<file path="src/rtl/riscv_pkg.sv">
`default_nettype none
// ============================================================================
// Module  : riscv_pkg
// Purpose : Shared definitions for the store path. Holds the store_control
//           encodings produced by the decode stage, the store FSM state type,
//           and helper functions for lane-mask and alignment decode.
// Ports   : none (package)
// Revision: 1.0  initial release
// ============================================================================
package riscv_pkg;

    // store_control encodings; codes 3..7 behave as SB
    localparam logic [2:0] STORE_SB = 3'd0;
    localparam logic [2:0] STORE_SH = 3'd1;
    localparam logic [2:0] STORE_SW = 3'd2;

    typedef enum logic [1:0] {
        ST_IDLE   = 2'd0,
        ST_REQ_LO = 2'd1,
        ST_REQ_HI = 2'd2,
        ST_ERR    = 2'd3
    } store_state_e;

    // Byte-enable pattern of the store before it is shifted into its lanes.
    function automatic logic [3:0] store_base_mask(input logic [2:0] ctrl);
        logic [3:0] mask;
        case (ctrl)
            STORE_SH: mask = 4'b0011;
            STORE_SW: mask = 4'b1111;
            default:  mask = 4'b0001;
        endcase
        return mask;
    endfunction

    // True when a halfword/word store is not naturally aligned.
    function automatic logic store_misaligned(input logic [2:0] ctrl,
                                              input logic [1:0] off);
        logic mis;
        case (ctrl)
            STORE_SH: mis = off[0];
            STORE_SW: mis = (off != 2'b00);
            default:  mis = 1'b0;
        endcase
        return mis;
    endfunction

endpackage : riscv_pkg
`default_nettype wire

</file>
<file path="src/rtl/store_align.sv">
`default_nettype none
// ============================================================================
// Module  : store_align
// Purpose : Purely combinational lane alignment for one store. Produces the
//           8-bit byte-enable span (low word in [3:0], next word in [7:4])
//           and the 64-bit lane-positioned data. Bytes outside the store
//           width are zeroed so unused lanes of either word read as 0.
// Ports   : off[1:0]          byte offset of the effective address
//           store_control[2:0] SB/SH/SW selector
//           rs2_data[31:0]    raw store data
//           m8[7:0]           shifted byte-enable span
//           d64[63:0]         shifted store data
// Revision: 1.0  initial release
// ============================================================================
module store_align
    import riscv_pkg::*;
(
    input  logic [1:0]  off,
    input  logic [2:0]  store_control,
    input  logic [31:0] rs2_data,
    output logic [7:0]  m8,
    output logic [63:0] d64
);

    logic [3:0]  w_base;
    logic [31:0] w_data_masked;

    always_comb begin
        w_base        = store_base_mask(store_control);
        // Keep only the bytes the store actually writes.
        w_data_masked = rs2_data & {{8{w_base[3]}}, {8{w_base[2]}},
                                    {8{w_base[1]}}, {8{w_base[0]}}};
        m8            = {4'b0000, w_base} << off;
        d64           = {32'h0000_0000, w_data_masked} << {off, 3'b000};
    end

endmodule : store_align
`default_nettype wire

</file>
<file path="src/rtl/store_unit.sv">
`default_nettype none
// ============================================================================
// Module  : store_unit
// Purpose : Executes one decoded store per transaction. Forms the effective
//           address rs1_data + sext(imm), builds byte-lane write data and
//           enables, and drives a req/ack handshake to the data memory.
//           Word-crossing stores are split into two back-to-back accesses
//           when STORE_SPLIT_EN is defined; otherwise every non-naturally-
//           aligned SH/SW is rejected with st_done+st_err.
// Config  : `define STORE_SPLIT_EN  -> enable split of word-crossing stores
// Ports   : clk, rst (async, active-high)
//           st_valid/st_ready          store handshake from decode
//           rs1_data, rs2_data, imm, store_control  store operands
//           mem_req/mem_ack            memory handshake
//           mem_addr, mem_wdata, mem_be  word-aligned access
//           st_done, st_err            registered completion pulses
// Revision: 1.0  initial release
// ============================================================================
module store_unit
    import riscv_pkg::*;
(
    input  logic        clk,
    input  logic        rst,
    input  logic        st_valid,
    output logic        st_ready,
    input  logic [31:0] rs1_data,
    input  logic [31:0] rs2_data,
    input  logic [11:0] imm,
    input  logic [2:0]  store_control,
    output logic        mem_req,
    output logic [31:0] mem_addr,
    output logic [31:0] mem_wdata,
    output logic [3:0]  mem_be,
    input  logic        mem_ack,
    output logic        st_done,
    output logic        st_err
);

    // ------------------------------------------------------------------
    // Effective address and lane alignment of the presented store
    // ------------------------------------------------------------------
    logic [31:0] w_ea;
    logic [7:0]  w_m8;
    logic [63:0] w_d64;
    logic        w_accept;
    logic        w_reject;

    assign w_ea = rs1_data + {{20{imm[11]}}, imm};

    store_align u_store_align (
        .off           (w_ea[1:0]),
        .store_control (store_control),
        .rs2_data      (rs2_data),
        .m8            (w_m8),
        .d64           (w_d64)
    );

`ifdef STORE_SPLIT_EN
    assign w_reject = 1'b0;
`else
    assign w_reject = store_misaligned(store_control, w_ea[1:0]);
`endif

    // ------------------------------------------------------------------
    // State and operand registers
    // ------------------------------------------------------------------
    store_state_e state_q, state_d;
    logic [31:0]  mem_addr_q, mem_addr_d;
    logic [31:0]  mem_wdata_q, mem_wdata_d;
    logic [3:0]   mem_be_q, mem_be_d;
    logic [31:0]  hi_wdata_q, hi_wdata_d;
    logic [3:0]   hi_be_q, hi_be_d;
    logic         need_hi_q, need_hi_d;
    logic         st_done_q, st_done_d;
`ifndef STORE_SPLIT_EN
    logic         st_err_q, st_err_d;
`endif

    assign w_accept = st_valid && (state_q == ST_IDLE);

    always_comb begin
        state_d     = state_q;
        mem_addr_d  = mem_addr_q;
        mem_wdata_d = mem_wdata_q;
        mem_be_d    = mem_be_q;
        hi_wdata_d  = hi_wdata_q;
        hi_be_d     = hi_be_q;
        need_hi_d   = need_hi_q;
        st_done_d   = 1'b0;
`ifndef STORE_SPLIT_EN
        st_err_d    = 1'b0;
`endif

        case (state_q)
            ST_IDLE: begin
                if (w_accept) begin
                    if (w_reject) begin
                        state_d = ST_ERR;
                    end else begin
                        state_d     = ST_REQ_LO;
                        mem_addr_d  = {w_ea[31:2], 2'b00};
                        mem_be_d    = w_m8[3:0];
                        mem_wdata_d = w_d64[31:0];
                        // The second word is only touched when the shifted
                        // enable span spills past lane 3.
                        hi_be_d     = w_m8[7:4];
                        hi_wdata_d  = w_d64[63:32];
                        need_hi_d   = |w_m8[7:4];
                    end
                end
            end

            ST_REQ_LO: begin
                if (mem_ack) begin
                    if (need_hi_q) begin
                        // Next word; 32-bit add wraps 0xFFFFFFFC to 0.
                        state_d     = ST_REQ_HI;
                        mem_addr_d  = mem_addr_q + 32'd4;
                        mem_be_d    = hi_be_q;
                        mem_wdata_d = hi_wdata_q;
                    end else begin
                        state_d   = ST_IDLE;
                        st_done_d = 1'b1;
                    end
                end
            end

            ST_REQ_HI: begin
                if (mem_ack) begin
                    state_d   = ST_IDLE;
                    st_done_d = 1'b1;
                end
            end

            ST_ERR: begin
                state_d   = ST_IDLE;
                st_done_d = 1'b1;
`ifndef STORE_SPLIT_EN
                st_err_d  = 1'b1;
`endif
            end

            default: state_d = ST_IDLE;
        endcase
    end

    always_ff @(posedge clk or posedge rst) begin
        if (rst) begin
            state_q     <= ST_IDLE;
            mem_addr_q  <= 32'h0000_0000;
            mem_wdata_q <= 32'h0000_0000;
            mem_be_q    <= 4'b0000;
            hi_wdata_q  <= 32'h0000_0000;
            hi_be_q     <= 4'b0000;
            need_hi_q   <= 1'b0;
            st_done_q   <= 1'b0;
        end else begin
            state_q     <= state_d;
            mem_addr_q  <= mem_addr_d;
            mem_wdata_q <= mem_wdata_d;
            mem_be_q    <= mem_be_d;
            hi_wdata_q  <= hi_wdata_d;
            hi_be_q     <= hi_be_d;
            need_hi_q   <= need_hi_d;
            st_done_q   <= st_done_d;
        end
    end

`ifndef STORE_SPLIT_EN
    always_ff @(posedge clk or posedge rst) begin
        if (rst) begin
            st_err_q <= 1'b0;
        end else begin
            st_err_q <= st_err_d;
        end
    end
    assign st_err = st_err_q;
`else
    assign st_err = 1'b0;
`endif

    // ------------------------------------------------------------------
    // Outputs. mem_req decodes straight from the state register so the
    // asynchronous reset drops it immediately.
    // ------------------------------------------------------------------
    assign st_ready  = (state_q == ST_IDLE);
    assign mem_req   = (state_q == ST_REQ_LO) || (state_q == ST_REQ_HI);
    assign mem_addr  = mem_addr_q;
    assign mem_wdata = mem_wdata_q;
    assign mem_be    = mem_be_q;
    assign st_done   = st_done_q;

endmodule : store_unit
`default_nettype wire

</file>
<file path="config.mk">
export PLATFORM = ihp-sg13g2
export DESIGN_NAME = store_unit
export DESIGN_NICKNAME = d
export VERILOG_FILES = /design/src/rtl/riscv_pkg.sv /design/src/rtl/store_align.sv /design/src/rtl/store_unit.sv
export SDC_FILE = /design/constraint.sdc
export NUM_CORES = 1
export LEC_CHECK = 0
export BUFFER_PORTS_ARGS = -buffer_cell sg13g2_buf_4
export CAP_MARGIN = 20
export CORE_ASPECT_RATIO = 1.25
export CORE_UTILIZATION = 40
export CTS_CLUSTER_DIAMETER = 40
export DETAILED_ROUTE_END_ITERATION = 10
export GPL_TIMING_DRIVEN = 0
export HOLD_SLACK_MARGIN = 0.05
export PLACE_DENSITY_LB_ADDON = 0.25
export SYNTH_ARGS = -nofsm -noshare
export SYNTH_HDL_FRONTEND = slang
export SYNTH_HIERARCHICAL = 1
export SYNTH_SLANG_ARGS = --single-unit
export TNS_END_PERCENT = 100
</file>
<file path="constraint.sdc">
create_clock -name clk -period 2.1 [get_ports clk]
set_input_delay 0.105 -clock clk [delete_from_list [all_inputs] [get_ports clk]]
set_output_delay 0.105 -clock clk [all_outputs]
set_load 0.01 [all_outputs]
</file>
==> flow_summary.toml <==
[run_status]
outcome = "complete, but fails checks"
violations = "max-fanout violations"

[drt]
dr.pass1.iters = 4
drt-initial-drc-count = 590
avgRoutedWirePerCell_um = 32.4
wl_metal2_um = 20200
wirelength_um = 40300
ant_nets = 0
route.metal3.wl_um = 17000
vias = 8332
wl_metal4_um = 3120
avgViaCountPerCell = 6.70
drc_errors = 0

[floorplanning]
core_area_um2 = 33800
nWellTaps = 0
die_x_um = 201
die_h_um = 243
io_pins = 155
dieArea_um2 = 48800
rows = 54
start_util_pct = 40.8

[logic_synthesis]
synth-main-ff-cell = "dfrbpq_1"
syn_area_per_cell_um2 = 14.1
syn_inst = 978
ys_top_cells_by_count = "107 x dfrbpq_1, 102 x o21ai_1, 88 x nand2_1, 87 x and2_1, 78 x buf_1"
ys_ff_latch = 107
synth_top_area_share_pct = 38.0
yosys_warnings = 4
synth.most_common_cell = "dfrbpq_1"
syn-cell-area_um2 = 13800
yosysTopAreaCell = "dfrbpq_1"
netlist_top_cells_area = "dfrbpq_1 38%, mux2_1 6.8%, o21ai_1 6.7%, and2_1 5.7%, nand4_1 4.9%"
synth.distinct_cells = 34
yosysSeqAreaShare_pct = 38.0

[layout]
area_growth_pct = 26.8
fin_area_um2 = 17500
diodes = 0
fillers = 2015
drive_above_1_share_pct = 14.9
fin_nets = 1324

[power]
p_leak_nw = 1120
ir_worst_vdd_uv = 9800
power_density_nw_per_um2 = 544
p_total_mw = 9.51

[setup_path]
crit_start = "mem_addr[2]"
cp.required_ns = 2.26
cp_slowest_cell = "dfrbpq_2"
crit_family = "simple AND/OR/NAND/NOR gates"
worstReg2RegStart = "mem_addr[2]"
path_cells = "nand3_1 > or4_1 > buf_4 > nor4_2 > nand4_1 > nor2_2 > nand3_1 > or2_1 > a21o_1 > a221oi_1"
cp_max_fo = 7
reg2reg_depth = 10
crit_type = "flop to flop"
crit_path_frequent_cell = "nand3_1"
worst_setup_path_start_kind = "flop"
worstPathBufferInverterCount = 1
worst-path-stages = 10
slowest_delay_ns = 0.24
end_kind = "flop"
crit_arrival_ns = 2.13

[global_routing]
globalRouteOverflowTotal = 0
grt_util_all_layers_pct = 10.9
grt_pass1_wl_um = 59100
antenna_found_initial = 0
grt_pass1_vias = 8078
grt_max_degree = 17

[place]
hpwl_um = 32800
placed_area_um2 = 16400
place_ws_ns = -0.193
gp_congestion = 0.546
portBuffers = 138

[cts]
insertion_delay_ns = 0.31
root_buffer = "buf_8"
numCtsBuffers = 17
cts-htree-levels = 4
cts_max_path_buffers = 2
path_clk_slew_ns = 0.03
cts.sinks = 107
cts_tree = "built"

[sta]
worst_slack_ns = 0.127
final.setup_skew_ns = 0.0156
max-slew-margin-rel_pct = 81.3
drv_slew = 0
drv_fanout = 1
period_minus_slack_ns = 1.97
tns_ns = 0
timing.fmax_ghz = 0.507
fin_hold_ws_ns = 0.0757
setup_viol_count_final = 0
worst_pin_slew_ns = 0.469
finalHoldViolations = 0
timing.final.crit_share_pct = 94.0

[worst_hold_path]
min_from = "rs1_data[25]"
hp-class = "primary input to flop"
whs_path_depth = 3

[flow_run]
cap_violations = 0
-- metal layers --
layer,track usage (%),vias to the layer above,share of wire (%)
Metal1,-,4065,-
Metal5,0.0512,-,0.15
Metal4,0.802,13,7.7
Metal3,16.1,413,42
Metal2,27.7,3841,50
-- state kept, by name, summed over array words and instances (netlist names) --
signal      count
state_q         2
mem_wdata      32
st_done         1
mem_addr       30
hi_wdata_q     32
need_hi_q       1
mem_be          4
hi_be_q         4
st_err          1
-- worst min-delay path: stages --
cell and delay, ns:
buf_4 0.06, xor2_1 0.09, a221oi_1 0.08
-- placed cells by master, fill, tap and decap left out, drive strengths merged, types with 35 or more instances in the layout --
cell	instances
a21oi	74
a22oi	36
and2	87
buf	332
dfrbpq	107
inv	35
mux2	52
nand2	88
nand3	42
nand4	62
nor2	55
o21ai	102
-- area by class of cell --
cell class	instances	area (µm²)	share of cell area [%]
Tie cell	11	79.8	0.457
Buffer	94	731	4.18
Inverter	30	165	0.945
Multi-Input combinational cell	745	7630	43.7
Clock inverter	5	27.2	0.156
Timing Repair Buffer	235	2850	16.3
Clock buffer	17	749	4.29
Sequential cell	107	5240	30.0
-- worst paths after layout --
check                      slack [ns]           end
hold / removal                   0.08  mem_addr[25]
min in group asynchronous        0.35  mem_addr[13]
setup reg to reg                 0.13  mem_addr[30]
setup / recovery                 0.13  mem_addr[30]
max in group asynchronous        1.11  mem_wdata[3]
hold reg to reg                  0.28  mem_wdata[1]
-- metrics by stage --
stage | util, % | instances
final | 51.7 | 1244
after floorplan | - | 987
after detailed placement | 48.6 | 1202
after global routing | 51.7 | 1244
after global placement | 46.9 | 1125
after CTS | 51.2 | 1232
-- report_power, final --
| group | internal (mW) | switching, mW | total, mW |
|---|---|---|---|
| combinational | 1.57 | 1.87 | 3.43 |
| sequential | 3.91 | 0.406 | 4.32 |
| clock | 1.15 | 0.609 | 1.76 |
-- kinds of logic (layout without fill, tap and decap cells) --
kind of cell,Yosys count,count (layout),synth area share (%)
flops,107,107,38.0
xor+xnor,36,36,3.79
other cells,2,11,0.105
compound gates,235,235,16.7
buf+inv,124,381,6.49
simple gates,422,422,28.1
mux,52,52,6.85
-- what timing repair did --
action | in CTS | in global routing
hold buffers | 7 | 7
endpoints found under the setup margin | 2 | 29
pin swaps | 1 | 4
gates resized for setup | 1 | 7
setup buffers | 1 | 5
endpoints found under the hold margin | 7 | 7
Note: power is estimated with default switching activity, not from simulation.
